--- src/rtl/spi_slave_sequencer_pkg.sv ---
// spi_slave_sequencer_pkg: FSM state encodings, channel IDs and default sizing shared by the sequencer files.
package spi_slave_sequencer_pkg;
  typedef enum logic [2:0] {ST_IDLE, ST_SETUP, ST_SHIFT, ST_DONE, ST_GAP} state_t;
  localparam logic CH1 = 1'b0;
  localparam logic CH2 = 1'b1;
  localparam int DEF_DATA_W = 8;
  localparam int DEF_CLK_DIV = 2;
  localparam int DEF_CNT_W = 8;
endpackage

--- src/rtl/spi_shift_engine.sv ---
// spi_shift_engine: SPI mode 0 bit engine; CLK_DIV-cycle setup, then DATA_W low/high sclk periods, MSB first.
module spi_shift_engine #(
  parameter int DATA_W = 8,
  parameter int CLK_DIV = 2,
  parameter int CNT_W = 8
) (
  input  logic              clk,
  input  logic              reset,
  input  logic              start,
  input  logic [DATA_W-1:0] tx_word,
  input  logic              miso,
  output logic              sclk,
  output logic              mosi,
  output logic [DATA_W-1:0] rx_word,
  output logic              last_bit
);
  localparam int BW = $clog2(DATA_W) + 1;
  localparam logic [CNT_W-1:0] CNT_MAX = CNT_W'(CLK_DIV - 1);
  localparam logic [BW-1:0] BIT_MAX = BW'(DATA_W - 1);
  logic run_q, run_d, setup_q, setup_d, sclk_q, sclk_d, mosi_q, mosi_d, tick;
  logic [CNT_W-1:0] cnt_q, cnt_d;
  logic [BW-1:0] bit_q, bit_d;
  logic [DATA_W-1:0] sh_q, sh_d;
  assign tick = run_q && cnt_q == CNT_MAX;
  assign last_bit = tick && !setup_q && sclk_q && bit_q == BIT_MAX;
  // one register serves both directions: miso enters on the rise, mosi takes the new MSB on the fall
  always_comb begin
    run_d = run_q;
    setup_d = setup_q;
    sclk_d = sclk_q;
    mosi_d = mosi_q;
    bit_d = bit_q;
    sh_d = sh_q;
    cnt_d = (run_q && !tick) ? cnt_q + 1'b1 : '0;
    if (start) begin
      run_d = 1'b1;
      setup_d = 1'b1;
      sclk_d = 1'b0;
      mosi_d = tx_word[DATA_W-1];
      bit_d = '0;
      sh_d = tx_word;
    end else if (tick && setup_q) begin
      setup_d = 1'b0;
    end else if (tick && !sclk_q) begin
      sclk_d = 1'b1;
      sh_d = {sh_q[DATA_W-2:0], miso};
    end else if (tick) begin
      sclk_d = 1'b0;
      bit_d = bit_q + 1'b1;
      mosi_d = !last_bit && sh_q[DATA_W-1];
      run_d = !last_bit;
    end
  end
  always_ff @(posedge clk or posedge reset) begin
    if (reset) begin
      run_q <= 1'b0;
      setup_q <= 1'b0;
      sclk_q <= 1'b0;
      mosi_q <= 1'b0;
      bit_q <= '0;
      cnt_q <= '0;
      sh_q <= '0;
    end else begin
      run_q <= run_d;
      setup_q <= setup_d;
      sclk_q <= sclk_d;
      mosi_q <= mosi_d;
      bit_q <= bit_d;
      cnt_q <= cnt_d;
      sh_q <= sh_d;
    end
  end
  assign sclk = sclk_q;
  assign mosi = mosi_q;
  assign rx_word = sh_q;
endmodule

--- src/rtl/spi_slave_sequencer.sv ---
// spi_slave_sequencer: round-robin sharing of one SPI master bus between two slaves (ss1/ss2).
// Define SPI_SEQ_CS_GAP_EN to add a 2*CLK_DIV deselect gap after every transfer.
module spi_slave_sequencer
  import spi_slave_sequencer_pkg::*;
#(
  parameter int DATA_W = DEF_DATA_W,
  parameter int CLK_DIV = DEF_CLK_DIV,
  parameter int CNT_W = DEF_CNT_W
) (
  input  logic              clk,
  input  logic              reset,
  input  logic              req1,
  input  logic [DATA_W-1:0] tx_data1,
  output logic [DATA_W-1:0] rx_data1,
  output logic              done1,
  input  logic              req2,
  input  logic [DATA_W-1:0] tx_data2,
  output logic [DATA_W-1:0] rx_data2,
  output logic              done2,
  output logic              busy,
  output logic              sclk,
  output logic              mosi,
  input  logic              miso,
  output logic              ss1,
  output logic              ss2
);
  localparam logic [CNT_W:0] SETUP_END = (CNT_W+1)'(CLK_DIV - 1);
`ifdef SPI_SEQ_CS_GAP_EN
  localparam logic [CNT_W:0] GAP_END = (CNT_W+1)'(2 * CLK_DIV - 1);
`endif
  state_t state_q, state_d;
  logic ch_q, ch_d, last_q, last_d, start, gnt, last_bit, act;
  logic [CNT_W:0] cnt_q, cnt_d;
  logic [DATA_W-1:0] rx1_q, rx1_d, rx2_q, rx2_d, tx_word, rx_word;
  assign gnt = (req1 && req2) ? ~last_q : (req1 ? CH1 : CH2);
  assign tx_word = gnt == CH1 ? tx_data1 : tx_data2;
  always_comb begin
    state_d = state_q;
    ch_d = ch_q;
    last_d = last_q;
    rx1_d = rx1_q;
    rx2_d = rx2_q;
    start = 1'b0;
    case (state_q)
      ST_IDLE: if (req1 || req2) begin
        start = 1'b1;
        ch_d = gnt;
        state_d = ST_SETUP;
      end
      ST_SETUP: state_d = cnt_q == SETUP_END ? ST_SHIFT : ST_SETUP;
      ST_SHIFT: if (last_bit) begin
        state_d = ST_DONE;
        rx1_d = ch_q == CH1 ? rx_word : rx1_q;
        rx2_d = ch_q == CH2 ? rx_word : rx2_q;
      end
`ifdef SPI_SEQ_CS_GAP_EN
      ST_DONE: begin
        last_d = ch_q;
        state_d = ST_GAP;
      end
      ST_GAP: state_d = cnt_q == GAP_END ? ST_IDLE : ST_GAP;
`else
      ST_DONE: begin
        last_d = ch_q;
        state_d = ST_IDLE;
      end
`endif
      default: state_d = ST_IDLE;
    endcase
    cnt_d = state_d != state_q ? '0 : cnt_q + 1'b1;
  end
  always_ff @(posedge clk or posedge reset) begin
    if (reset) begin
      state_q <= ST_IDLE;
      ch_q <= CH1;
      last_q <= CH2;
      cnt_q <= '0;
      rx1_q <= '0;
      rx2_q <= '0;
    end else begin
      state_q <= state_d;
      ch_q <= ch_d;
      last_q <= last_d;
      cnt_q <= cnt_d;
      rx1_q <= rx1_d;
      rx2_q <= rx2_d;
    end
  end
  spi_shift_engine #(.DATA_W(DATA_W), .CLK_DIV(CLK_DIV), .CNT_W(CNT_W)) u_eng (
    .clk(clk),
    .reset(reset),
    .start(start),
    .tx_word(tx_word),
    .miso(miso),
    .sclk(sclk),
    .mosi(mosi),
    .rx_word(rx_word),
    .last_bit(last_bit)
  );
  assign act = state_q == ST_SETUP || state_q == ST_SHIFT;
  assign ss1 = !(act && ch_q == CH1);
  assign ss2 = !(act && ch_q == CH2);
  assign busy = state_q != ST_IDLE;
  assign done1 = state_q == ST_DONE && ch_q == CH1;
  assign done2 = state_q == ST_DONE && ch_q == CH2;
  assign rx_data1 = rx1_q;
  assign rx_data2 = rx2_q;
endmodule

--- config.mk ---
export PLATFORM = ihp-sg13g2
export DESIGN_NAME = spi_slave_sequencer
export DESIGN_NICKNAME = d
export VERILOG_FILES = /design/src/rtl/spi_slave_sequencer_pkg.sv /design/src/rtl/spi_shift_engine.sv /design/src/rtl/spi_slave_sequencer.sv
export SDC_FILE = /design/constraint.sdc
export NUM_CORES = 1
export LEC_CHECK = 0
export BUFFER_PORTS_ARGS = -buffer_cell sg13g2_buf_4
export CORE_AREA = 18 18 113 116
export CTS_BUF_LIST = sg13g2_buf_4 sg13g2_buf_8 sg13g2_buf_16
export DETAILED_ROUTE_END_ITERATION = 10
export DIE_AREA = 0 0 131 134
export PLACE_DENSITY = 0.78
export SLEW_MARGIN = 20
export SYNTH_ARGS = -nofsm -noshare
export SYNTH_HDL_FRONTEND = slang
export SYNTH_HIERARCHICAL = 1
export SYNTH_SLANG_ARGS = --single-unit
--- constraint.sdc ---
create_clock -name clk -period 1.8 [get_ports clk]
set_clock_uncertainty 0.05 [all_clocks]
set_input_delay 0.27 -clock clk [delete_from_list [all_inputs] [get_ports clk]]
set_output_delay 0.27 -clock clk [all_outputs]
set_load 0.05 [all_outputs]
# ---- Word level (Yosys, flattened, before mapping)
# Cells that the tools add are included.
dict set report totals {
  ff_bits 54
  in_bits 21
}
dict set report classes {
  add_sub_neg 3
  n_eq_ne 9
  n_mux 32
  bitwise_logic 2
  n_reduce_logical 33
}
# operator count
set op_table {}
lappend op_table {{8-bit 2-to-1 mux} 5}
lappend op_table {{1-bit 2-to-1 mux} 18}
lappend op_table {{4-bit 2-to-1 mux} 4}
lappend op_table {{1-bit logical AND} 13}
lappend op_table {{9-bit by 1-bit adder with 9-bit output (second input constant)} 1}
lappend op_table {{9-bit by 1-bit equality test with 1-bit output (second input constant)} 1}
lappend op_table {{9-bit 2-to-1 mux} 1}
lappend op_table {{3-bit one-hot mux with 3 select lines} 1}
lappend op_table {{3-bit AND reduction} 3}
lappend op_table {{8-bit by 1-bit adder with 8-bit output (second input constant)} 1}
lappend op_table {{8-bit by 1-bit equality test with 1-bit output (second input constant)} 1}
lappend op_table {{3-bit by 2-bit equality test with 1-bit output (second input constant)} 2}
lappend op_table {{1-bit zero test} 6}
lappend op_table {{3-bit 2-to-1 mux} 2}
lappend op_table {{2-bit AND reduction} 3}
lappend op_table {{2-bit nonzero test} 3}
lappend op_table {{3-bit nonzero test} 2}
lappend op_table {{4-bit by 1-bit adder with 4-bit output (second input constant)} 1}
lappend op_table {{4-bit by 3-bit equality test with 1-bit output (second input constant)} 1}
lappend op_table {{2-bit != test (second input constant)} 2}
lappend op_table {{3-bit by 1-bit equality test with 1-bit output (second input constant)} 1}
lappend op_table {{3-bit zero test} 1}
lappend op_table {{3-bit != test} 1}
lappend op_table {{1-bit logical OR} 2}
lappend op_table {{other kinds (2)} 3}

# ---- Longest topological paths before layout
# Gate-level depths: netlist of run 1.
dict set report depth {
  depth_word 11
  depth_mapped 8
  depth_no_buf 7
}

# ---- Cells and area by module
# Netlist of run 1, hierarchy kept.
# mod n_inst cells_per_inst area_per_inst_um2 seq_area_each_um2
set modules_own_cells {}
lappend modules_own_cells {spi_slave_sequencer 1 120 2590.9 1420.7}
lappend modules_own_cells {spi_shift_engine 1 111 2171.8 1175.7}

# ---- Worst setup path after synthesis of run 1
# No wires, ideal clock.
dict set report synth_timing {
  kind {flip-flop to flip-flop}
  from {register u_eng.sclk_q (netlist: u_eng/sclk)}
  to {register rx1_q[0] (netlist: rx_data1[0])}
  setup_ns 0.123
  arrival_time_ns 1.230
  setup_slack_ns 0.396
  stages_incl_launch_ff 7
  period_less_slack_ns 1.404
  cell_sequence {dfrbpq_1 > nand4_1 > buf_1 > nor4_2 > and3_1 > buf_8 > mux2_1}
}
dict set report synth_via {
  elab_chain_len 3
}
# item line
set synth_rtl {}
lappend synth_rtl {{start, declared} spi_shift_engine.sv:20} ;# logic run_q, run_d, setup_q, setup_d, sclk_q, sclk_d, mosi_q, mosi_d, tick;
lappend synth_rtl {{start signal, assigned} spi_shift_engine.sv:66} ;# sclk_q <= sclk_d;
lappend synth_rtl {{1-bit logical AND (2 in series)} spi_shift_engine.sv:25} ;# assign last_bit = tick && !setup_q && sclk_q && bit_q == BIT_MAX;
lappend synth_rtl {{named net last_bit} spi_slave_sequencer.sv:32} ;# logic ch_q, ch_d, last_q, last_d, start, gnt, last_bit, act;
lappend synth_rtl {{3-bit AND reduction (no line)} -}
lappend synth_rtl {{end signal, assigned} spi_slave_sequencer.sv:85} ;# rx1_q <= rx1_d;
lappend synth_rtl {{end, declared} spi_slave_sequencer.sv:34} ;# logic [DATA_W-1:0] rx1_q, rx1_d, rx2_q, rx2_d, tx_word, rx_word;
# The timed path passes the listed nets, and every way through them passes these cells.
# A chain may end at the register's enable or synchronous reset.

# ---- Final worst setup path of run 1
dict set report layout_timing {
  from {register u_eng.cnt_q[4]}
  to {register rx2_q[3] (netlist: rx_data2[3])}
}
dict set report layout_via {
  elab_chain_len 6
}
# item line
set layout_rtl {}
lappend layout_rtl {{start, declared} spi_shift_engine.sv:21} ;# logic [CNT_W-1:0] cnt_q, cnt_d;
lappend layout_rtl {{start signal, assigned} spi_shift_engine.sv:69} ;# cnt_q <= cnt_d;
lappend layout_rtl {{8-bit by 1-bit equality test with 1-bit output} spi_shift_engine.sv:24} ;# assign tick = run_q && cnt_q == CNT_MAX;
lappend layout_rtl {{1-bit logical AND} spi_shift_engine.sv:24}
lappend layout_rtl {{1-bit logical AND (3 in series)} spi_shift_engine.sv:25}
lappend layout_rtl {{named net last_bit} spi_slave_sequencer.sv:32}
lappend layout_rtl {{3-bit AND reduction (no line)} -}
lappend layout_rtl {{end signal, assigned} spi_slave_sequencer.sv:86} ;# rx2_q <= rx2_d;
lappend layout_rtl {{end, declared} spi_slave_sequencer.sv:34}
# The timed path passes the listed nets, and every way through them passes these cells.

==> impl_metrics.yaml, run 1 <==
outcome:
  status: "finished, final reports clean"
grt:
  grt-ovfl-total: 0
  grt_start_max_net_pins: 9
  grt_pass1_wl_mm: 12.1
  track_usage_pct: 6.21
  grt_pass1_vias: 1934
  grt-busiest-layer: "Metal2"
  use_metal3_pct: 9.91
  antenna_found_initial: 0
  use_metal4_pct: 0
  metal2_usage_pct: 15.7
pwr:
  powerDensity_nw_per_um2: 631
  p_sw_uw: 919
  pwr-share-clk_pct: 12.4
  p_leak_nw: 249
  switching_share_pct: 26.4
  comb_power_share_pct: 27.2
  totalPowerFinal_mw: 3.49
  ir_worst_vdd_v: 0.00314
  internal_power_mw: 2.57
  p_seq_share_pct: 60.4
synthesis:
  synthCells: 231
  synth_area_um2: 4760
  yosysMostFrequentCell: "dfrbpq_1"
  ys_types: 36
  synth_nets: 252
  synthTopCellsByCount: "dfrbpq_1, mux2_1, nor2_1"
  ys_ff_latch: 53
  seq_area_frac_synth_pct: 54.5
  yosys.area.top_type: "dfrbpq_1"
  avgSynthCellArea_um2: 20.6
  synth_top_area_share_pct: 54.5
  synth.area.top_cells: "dfrbpq_1, mux2_1, nor2_1, o21ai_1, xor2_1"
  synth-main-ff-cell: "dfrbpq_1"
  yosysWarnings: 4
worst_setup_path:
  crit_start: "u_eng/cnt_q[4]"
  crit_type: "register to register"
  cp-start-kind: "register"
  cp-end-kind: "register"
  reg2reg_from: "u_eng/cnt_q[4]"
  critPathArrivalTime_ns: 1.68
  r2r_cells: 5
  timing.rr.end: "rx_data2[3]"
  cp.required_ns: 1.87
  critical_path.endpoint: "rx_data2[3]"
  r2r_setup_slack_ns: 0.18
  critPathMaxFanout: 8
layout:
  nNetsFinal: 313
  fin_util_pct: 61.8
  n_antenna_cell: 0
  area_growth_pct: 16.0
  multi_input_area_um2: 1980
  regArea_um2: 2600
  post_route_cells_drive_above_1_share_pct: 21.8
  fin_area_um2: 5530
  fillers: 450
timing:
  hold_violations: 0
  timing.final.crit_share_pct: 89.7
  setup_tns_ns: 0
  min_period_ns: 1.62
  maxClockFrequency_ghz: 0.619
  holdWs_ns: 0.207
  final_max_slew_viol_count: 0
  slew_headroom_pct: 88.3
  drv_fanout: 0
  setup_viol: 0
  rsz0062_at_grt: "false"
  worst_pin_slew_ns: 0.292
worst_hold_path:
  hold_path_class: "input port to register"
  min-delay-start: "req2"
clock_network:
  clk_path_buf_depth: 2
  clk_latency_ns: 0.23
  cts_sinks: 53
  htreeDepth: 3
  cts_setup_buffers: 0
  clkSlewWorstSetupHoldPaths_ns: 0.05
  tritoncts: "built"
  cts_root_buf: "buf_4"
  cts_made_buffers: 9
  cts_resized: 0
  holdBufCountCts: 0
placed_design:
  dp.final_hpwl_mm: 5.88
  portBuffers: 43
  gp_routability_congestion: 0.531
  placed_cell_area_um2: 5380
route:
  wl_metal4_um: 11
  postRouteAntennaNets: 0
  wirelength_metal2_mm: 4.01
  post_drt_wl_per_cell_um: 25.5
  metal3_length_mm: 3.45
  drc: 0
  drtIter0Drc: 84
  finalWirelength_mm: 7.47
  vias: 1773
  dr.pass1.iters: 4
  viasPerCell: 6.05
floorplanning:
  rows: 25
  start_util_pct: 53.3
  n_tap_cell: 0
  die_h_um: 134
  coreArea_um2: 8940
  ioPinCount: 44
  die_w_um: 131
  design.die.area_um2: 17600
flow_run:
  maxCapViolCount: 0
-- power by group through the flow --
stage               Combinational, mW  Clock (mW)  Sequential (mW)
floorplan                       0.713           0             2.11
global placement                0.928           0             2.12
detailed placement              0.950           0             2.13
CTS                             0.954       0.446             2.11
global route                     1.04       0.489             2.13
finish                          0.948       0.432             2.11
-- through the flow --
| step | worst slack [ns] | std cells |
|---|---|---|
| final | 0.185 | 293 |
| after floorplan | 0.396 | 231 |
| after global placement | 0.260 | 281 |
| after detailed placement | 0.210 | 281 |
| after CTS | 0.198 | 293 |
| after global routing | 0.0727 | 293 |
-- how the worst min path moves through the flow --
stage                       end  cells past startpoint
floorplan              cnt_q[8]                      2
global placement       cnt_q[8]                      2
detailed placement  rx_data1[2]                      1
CTS                        ch_q                      3
global route               ch_q                      3
finish                     ch_q                      3
-- registers in the layout (all words and copies together) (netlist names) --
name and count:
cnt_q 9, rx_data1 8, rx_data2 8, u_eng/cnt_q 8, u_eng/rx_word 8, u_eng/bit_q 4, state_q 2, ch_q 1
last_q 1, u_eng/mosi 1, u_eng/run_q 1, u_eng/sclk 1, u_eng/setup_q 1
-- worst max-delay path: stages (launching register included) --
cell	delay (ns)
dfrbpq_1	0.23
nor4_2	0.20
nand2_2	0.16
nor4_2	0.30
and3_1	0.34
mux2_1	0.21
-- per-layer routing --
| layer | vias to the layer above | share of wire [%] |
|---|---|---|
| Metal5 | - | 0 |
| Metal3 | 4 | 46 |
| Metal2 | 788 | 54 |
| Metal4 | 0 | 0.15 |
| Metal1 | 981 | - |
-- area by class of cell --
class	instances	area share [%]
sequential	53	47.0
multi-input combinational	157	35.8
timing repair buffer	58	13.3
clock buffer	9	2.36
inverter	13	1.28
clock inverter	3	0.295
-- cells in the final DEF (no fill, tap or decap), types with 6 or more instances in the layout --
cell / netlist / routed
buf_4: 1 / 52
nor2b_1: 6 / 6
inv_1: 13 / 16
nand2_1: 11 / 11
nand3_1: 6 / 6
xor2_1: 7 / 7
nor2_1: 15 / 15
nor3_1: 9 / 9
dfrbpq_1: 53 / 53
mux2_1: 42 / 42
o21ai_1: 12 / 12
buf_1: 3 / 15
-- kinds of logic after synthesis --
group | Yosys count | synth area share, %
AO/OA/AOI/OAI | 25 | 5.67
XOR/XNOR | 10 | 3.05
buffers and inverters | 21 | 3.92
flip-flops | 53 | 54.5
multiplexers | 42 | 16.0
AND/OR/NAND/NOR | 80 | 16.8
(Power assumes the default switching activity.)
==> run 2, diff against run 1 <==
CORE_AREA = 18 18 129 132   (was 18 18 113 116)
DIE_AREA = 0 0 147 150   (was 0 0 131 134)
PLACE_DENSITY = default   (was 0.78)
==> run 2 against run 1 <==
Against the previous run: final area up 0.13%; worst setup slack worse by 0.021 ns; power down 0.29%; final cell count up 0.34%; utilization down 16 points; fmax down 1.3%; critical path depth unchanged; via count up 4.2%; hold slack better by 0.066 ns; global-route usage down 1.2 points; die area up 26%; combinational power down 0.4%.
==> impl_metrics.yaml, run 2 (synthesis results as in run 1) <==
outcome:
  status: "finished, final reports clean"
floorplanning:
  die_h_um: 150
  design.die.area_um2: 22100
  rows: 29
  ioPinCount: 44
  n_tap_cell: 0
  start_util_pct: 39.4
  coreArea_um2: 12100
  die_w_um: 147
pwr:
  p_leak_nw: 445
  powerDensity_nw_per_um2: 628
  ir_worst_vdd_v: 0.00854
timing:
  final_max_slew_viol_count: 0
  hold_violations: 0
  min_period_ns: 1.64
  slew_headroom_pct: 84.1
  holdWs_ns: 0.273
  drv_fanout: 0
  worst_pin_slew_ns: 0.399
  maxClockFrequency_ghz: 0.611
  setup_tns_ns: 0
  setup_viol: 0
  timing.final.crit_share_pct: 90.9
  rsz0062_at_grt: "false"
worst_setup_path:
  critical_path.endpoint: "rx_data1[6]"
  cp-end-kind: "register"
  worstPathCellList: "nor4_2 -> nand2_2 -> nor4_2 -> and3_1 -> mux2_1"
  cpMaxStageDelayCell: "and3_1"
  crit_top_cell: "nor4_2"
  r2r_cells: 5
  timing.rr.end: "rx_data1[6]"
  reg2reg_from: "u_eng/cnt_q[4]"
  critPathArrivalTime_ns: 1.70
  cp.required_ns: 1.86
  max_stage_delay_ns: 0.35
  crit_start: "u_eng/cnt_q[4]"
  cp-start-kind: "register"
  critPathMaxFanout: 8
  r2r_setup_slack_ns: 0.16
  crit_type: "register to register"
grt:
  grt_pass1_vias: 1953
  grt-ovfl-total: 0
  grt_pass1_wl_mm: 12.2
  antenna_found_initial: 0
  track_usage_pct: 5.02
  grt_start_max_net_pins: 9
placed_design:
  gp_routability_congestion: 0.472
  portBuffers: 43
  dp.final_hpwl_mm: 6.15
layout:
  largest_reg_flops: 9
  fin_util_pct: 45.7
  nNetsFinal: 314
  top_register: "cnt_q"
  post_route_cells_drive_above_1_share_pct: 21.8
  mostFrequentLayoutCells: "dfrbpq_1, buf_4, mux2_1"
  area_growth_pct: 16.2
  n_antenna_cell: 0
  final_common_cell: "dfrbpq_1"
  fillers: 704
route:
  wl_metal4_um: 235
  dr.pass1.iters: 4
  postRouteAntennaNets: 0
  metal3_length_mm: 3.38
  post_drt_wl_per_cell_um: 26.7
  vias: 1848
  wirelength_metal2_mm: 4.23
  drtIter0Drc: 131
  finalWirelength_mm: 7.84
  drc: 0
  viasPerCell: 6.29
clock_network:
  cts_root_buf: "buf_4"
  cts_resized: 0
  htreeDepth: 3
  clkSlewWorstSetupHoldPaths_ns: 0.05
  cts_setup_buffers: 0
  tritoncts: "built"
  cts_made_buffers: 9
  cts_sinks: 53
  clk_path_buf_depth: 2
  clk_latency_ns: 0.23
  holdBufCountCts: 0
worst_hold_path:
  hold_path_class: "register to register"
flow_run:
  maxCapViolCount: 0
## run 2: changes by cell type in the layout (fill, tap and decap cells not counted)
cell / previous run / this run
buf_1: 15 / 16
## run 2: worst max-delay path: cells and delay by family (launching register included)
kind,cells,cell delay [ns]
and+or+nand+nor,4,1.03
DFF,1,0.23
muxes,1,0.22
## run 2: worst min-delay path by stage
stage / from / to / slack, ns / depth (start not counted)
4_1_cts: req2 / cnt_q[1] / 0.26 / 4
3_3_place_gp: last_q / last_q / 0.26 / 1
2_1_floorplan: cnt_q[8] / cnt_q[8] / 0.24 / 2
6_report: rx_data2[5] / rx_data2[5] / 0.27 / 1
5_1_grt: req2 / cnt_q[1] / 0.27 / 4
3_5_place_dp: rx_data2[5] / rx_data2[5] / 0.26 / 1
## run 2: area by class of cell
type	instances	area, µm²	share of cell area (%)
sequential	53	2600	46.9
multi-input combinational	157	1980	35.8
timing repair buffer	59	740	13.4
clock buffer	9	131	2.36
inverter	13	70.8	1.28
clock inverter	3	16.3	0.295
## run 2: report_power, final
part / internal, mW / switching, mW
Clock: 0.189 / 0.239
Sequential: 1.93 / 0.172
Combinational: 0.447 / 0.497
Total: 2.57 / 0.908
## run 2: per-layer routing
metal,track usage (%),share of wire [%],vias up
Metal5,0,0.038,-
Metal4,0.301,3.0,2
Metal3,7.55,43,31
Metal2,13.0,54,834
Metal1,-,-,981
## run 2: through the flow
| step | instance area (µm²) | worst slack [ns] | power, mW | std cells |
|---|---|---|---|---|
| finish | 5530 | 0.164 | 3.48 | 294 |
| CTS | 5530 | 0.190 | 3.50 | 294 |
| floorplan | 4760 | 0.396 | 2.83 | 231 |
| global route | 5530 | 0.0427 | 3.66 | 294 |
| global placement | 5390 | 0.260 | 3.06 | 282 |
| detailed placement | 5390 | 0.207 | 3.07 | 282 |
==> run 3, diff against run 2 <==
clock period = 1.7 ns   (was 1.8 ns; I/O delays follow)
==> run 3 against run 2 <==
Against the previous run: largest cell class unchanged; fmax up 12%; die area unchanged; utilization up 0.075 points; clock-buffer cell count unchanged; critical endpoint is now rx_data1[1].
==> impl_metrics.yaml, run 3 (synthesis results as in run 1) <==
outcome:
  status: "finished, final reports clean"
worst_hold_path:
  holdPathEnd: "cnt_q[1]"
  hold_path_class: "input port to register"
  min-delay-start: "req2"
  hold_path_depth: 4
route:
  dr.pass1.iters: 4
  highest_layer: "Metal4"
  wirelength_metal2_mm: 4.39
  drc: 0
  viasPerCell: 6.03
  wl_metal4_um: 31
  post_drt_wl_per_cell_um: 26.3
  drtIter0Drc: 101
  postRouteAntennaNets: 0
  finalWirelength_mm: 7.77
  metal3_length_mm: 3.35
  vias: 1778
clock_network:
  cts_resized: 0
  cts_setup_buffers: 0
  cts_root_buf: "buf_4"
  tritoncts: "built"
  cts_made_buffers: 9
  holdBufCountCts: 0
  clkSlewWorstSetupHoldPaths_ns: 0.05
  htreeDepth: 3
  clk_latency_ns: 0.23
  cts_sinks: 53
  clk_path_buf_depth: 2
worst_setup_path:
  critPathArrivalTime_ns: 1.52
  crit_type: "register to register"
  r2r_setup_slack_ns: 0.24
  cp-end-kind: "register"
  critPathMaxFanout: 8
  timing.rr.end: "rx_data1[1]"
  cp.required_ns: 1.76
  reg2reg_from: "u_eng/cnt_q[4]"
  r2r_cells: 5
  cp-start-kind: "register"
layout:
  post_route_cells_drive_above_1_share_pct: 22.0
  nNetsFinal: 315
  top_register: "cnt_q"
  mostFrequentLayoutCells: "dfrbpq_1, buf_4, mux2_1"
  n_antenna_cell: 0
  largest_reg_flops: 9
  stdcell_count: 295
  area_growth_pct: 16.4
  final_common_cell: "dfrbpq_1"
placed_design:
  dp.final_hpwl_mm: 6.16
  gp_routability_congestion: 0.472
  dp_cells: 283
  portBuffers: 43
pwr:
  ir_worst_vdd_v: 0.00840
  pwr-share-clk_pct: 12.5
  powerDensity_nw_per_um2: 668
  comb_power_share_pct: 27.4
  internal_power_mw: 2.72
  p_leak_nw: 440
  switching_share_pct: 26.4
  totalPowerFinal_mw: 3.70
  p_seq_share_pct: 60.1
  p_sw_uw: 978
floorplanning:
  die_w_um: 147
  ioPinCount: 44
  start_util_pct: 39.4
  design.die.area_um2: 22100
  coreArea_um2: 12100
  n_tap_cell: 0
  rows: 29
  die_h_um: 150
timing:
  drv_fanout: 0
  worst_pin_slew_ns: 0.372
  final_max_slew_viol_count: 0
  slew_headroom_pct: 85.2
  setup_viol: 0
  rsz0062_at_grt: "false"
  setup_tns_ns: 0
  min_period_ns: 1.46
  maxClockFrequency_ghz: 0.686
  hold_violations: 0
  timing.final.crit_share_pct: 85.8
grt:
  track_usage_pct: 5.07
  grt_start_max_net_pins: 9
  grt-ovfl-total: 0
  antenna_found_initial: 0
  grt_pass1_wl_mm: 12.3
  grt_pass1_vias: 1939
flow_run:
  maxCapViolCount: 0
[run 3: power by group through the flow]
stage | clock network (mW) | registers [mW] | logic [mW]
after floorplan | 0 | 2.24 | 0.755
after global placement | 0 | 2.24 | 1.01
after detailed placement | 0 | 2.25 | 1.02
after CTS | 0.484 | 2.23 | 1.03
after global routing | 0.532 | 2.26 | 1.12
final | 0.462 | 2.22 | 1.01
[run 3: worst max-delay path, stage by stage (launching register included)]
cell and delay (ns):
dfrbpq_1 0.22, nor4_2 0.21, nand2_2 0.10, nor4_2 0.23, and3_1 0.32, mux2_1 0.21
[run 3: per-layer routing]
metal,track usage (%),vias up
Metal1,-,986
Metal4,0,0
Metal3,7.76,6
Metal2,13.3,786
Metal5,0,-
[run 3: area by class of cell]
| type | count | area [µm²] |
|---|---|---|
| fill | 718 | 6560 |
| clock buffer | 9 | 131 |
| inverter | 13 | 70.8 |
| multi-input combinational | 157 | 1980 |
| timing repair buffer | 60 | 749 |
| clock inverter | 3 | 16.3 |
| sequential | 53 | 2600 |
[run 3: metrics by stage]
stage	utilization [%]	hold slack, ns	setup WS, ns	area [µm²]
6_report	45.8	0.256	0.242	5540
5_1_grt	45.8	0.251	0.0921	5540
4_1_cts	45.8	0.240	0.216	5540
3_5_place_dp	44.6	0.263	0.222	5400
3_3_place_gp	44.6	0.262	0.281	5400
2_1_floorplan	-	0.243	0.296	4760
[run 3: how the worst max path moves through the flow]
stage              startpoint           to  cells after the start
2_1_floorplan      u_eng/sclk  rx_data1[0]                      6
3_5_place_dp   u_eng/cnt_q[4]  rx_data2[0]                      5
4_1_cts        u_eng/cnt_q[4]  rx_data2[1]                      5
3_3_place_gp   u_eng/cnt_q[4]  rx_data2[1]                      5
5_1_grt        u_eng/cnt_q[4]  rx_data2[0]                      5
6_report       u_eng/cnt_q[4]  rx_data1[1]                      5
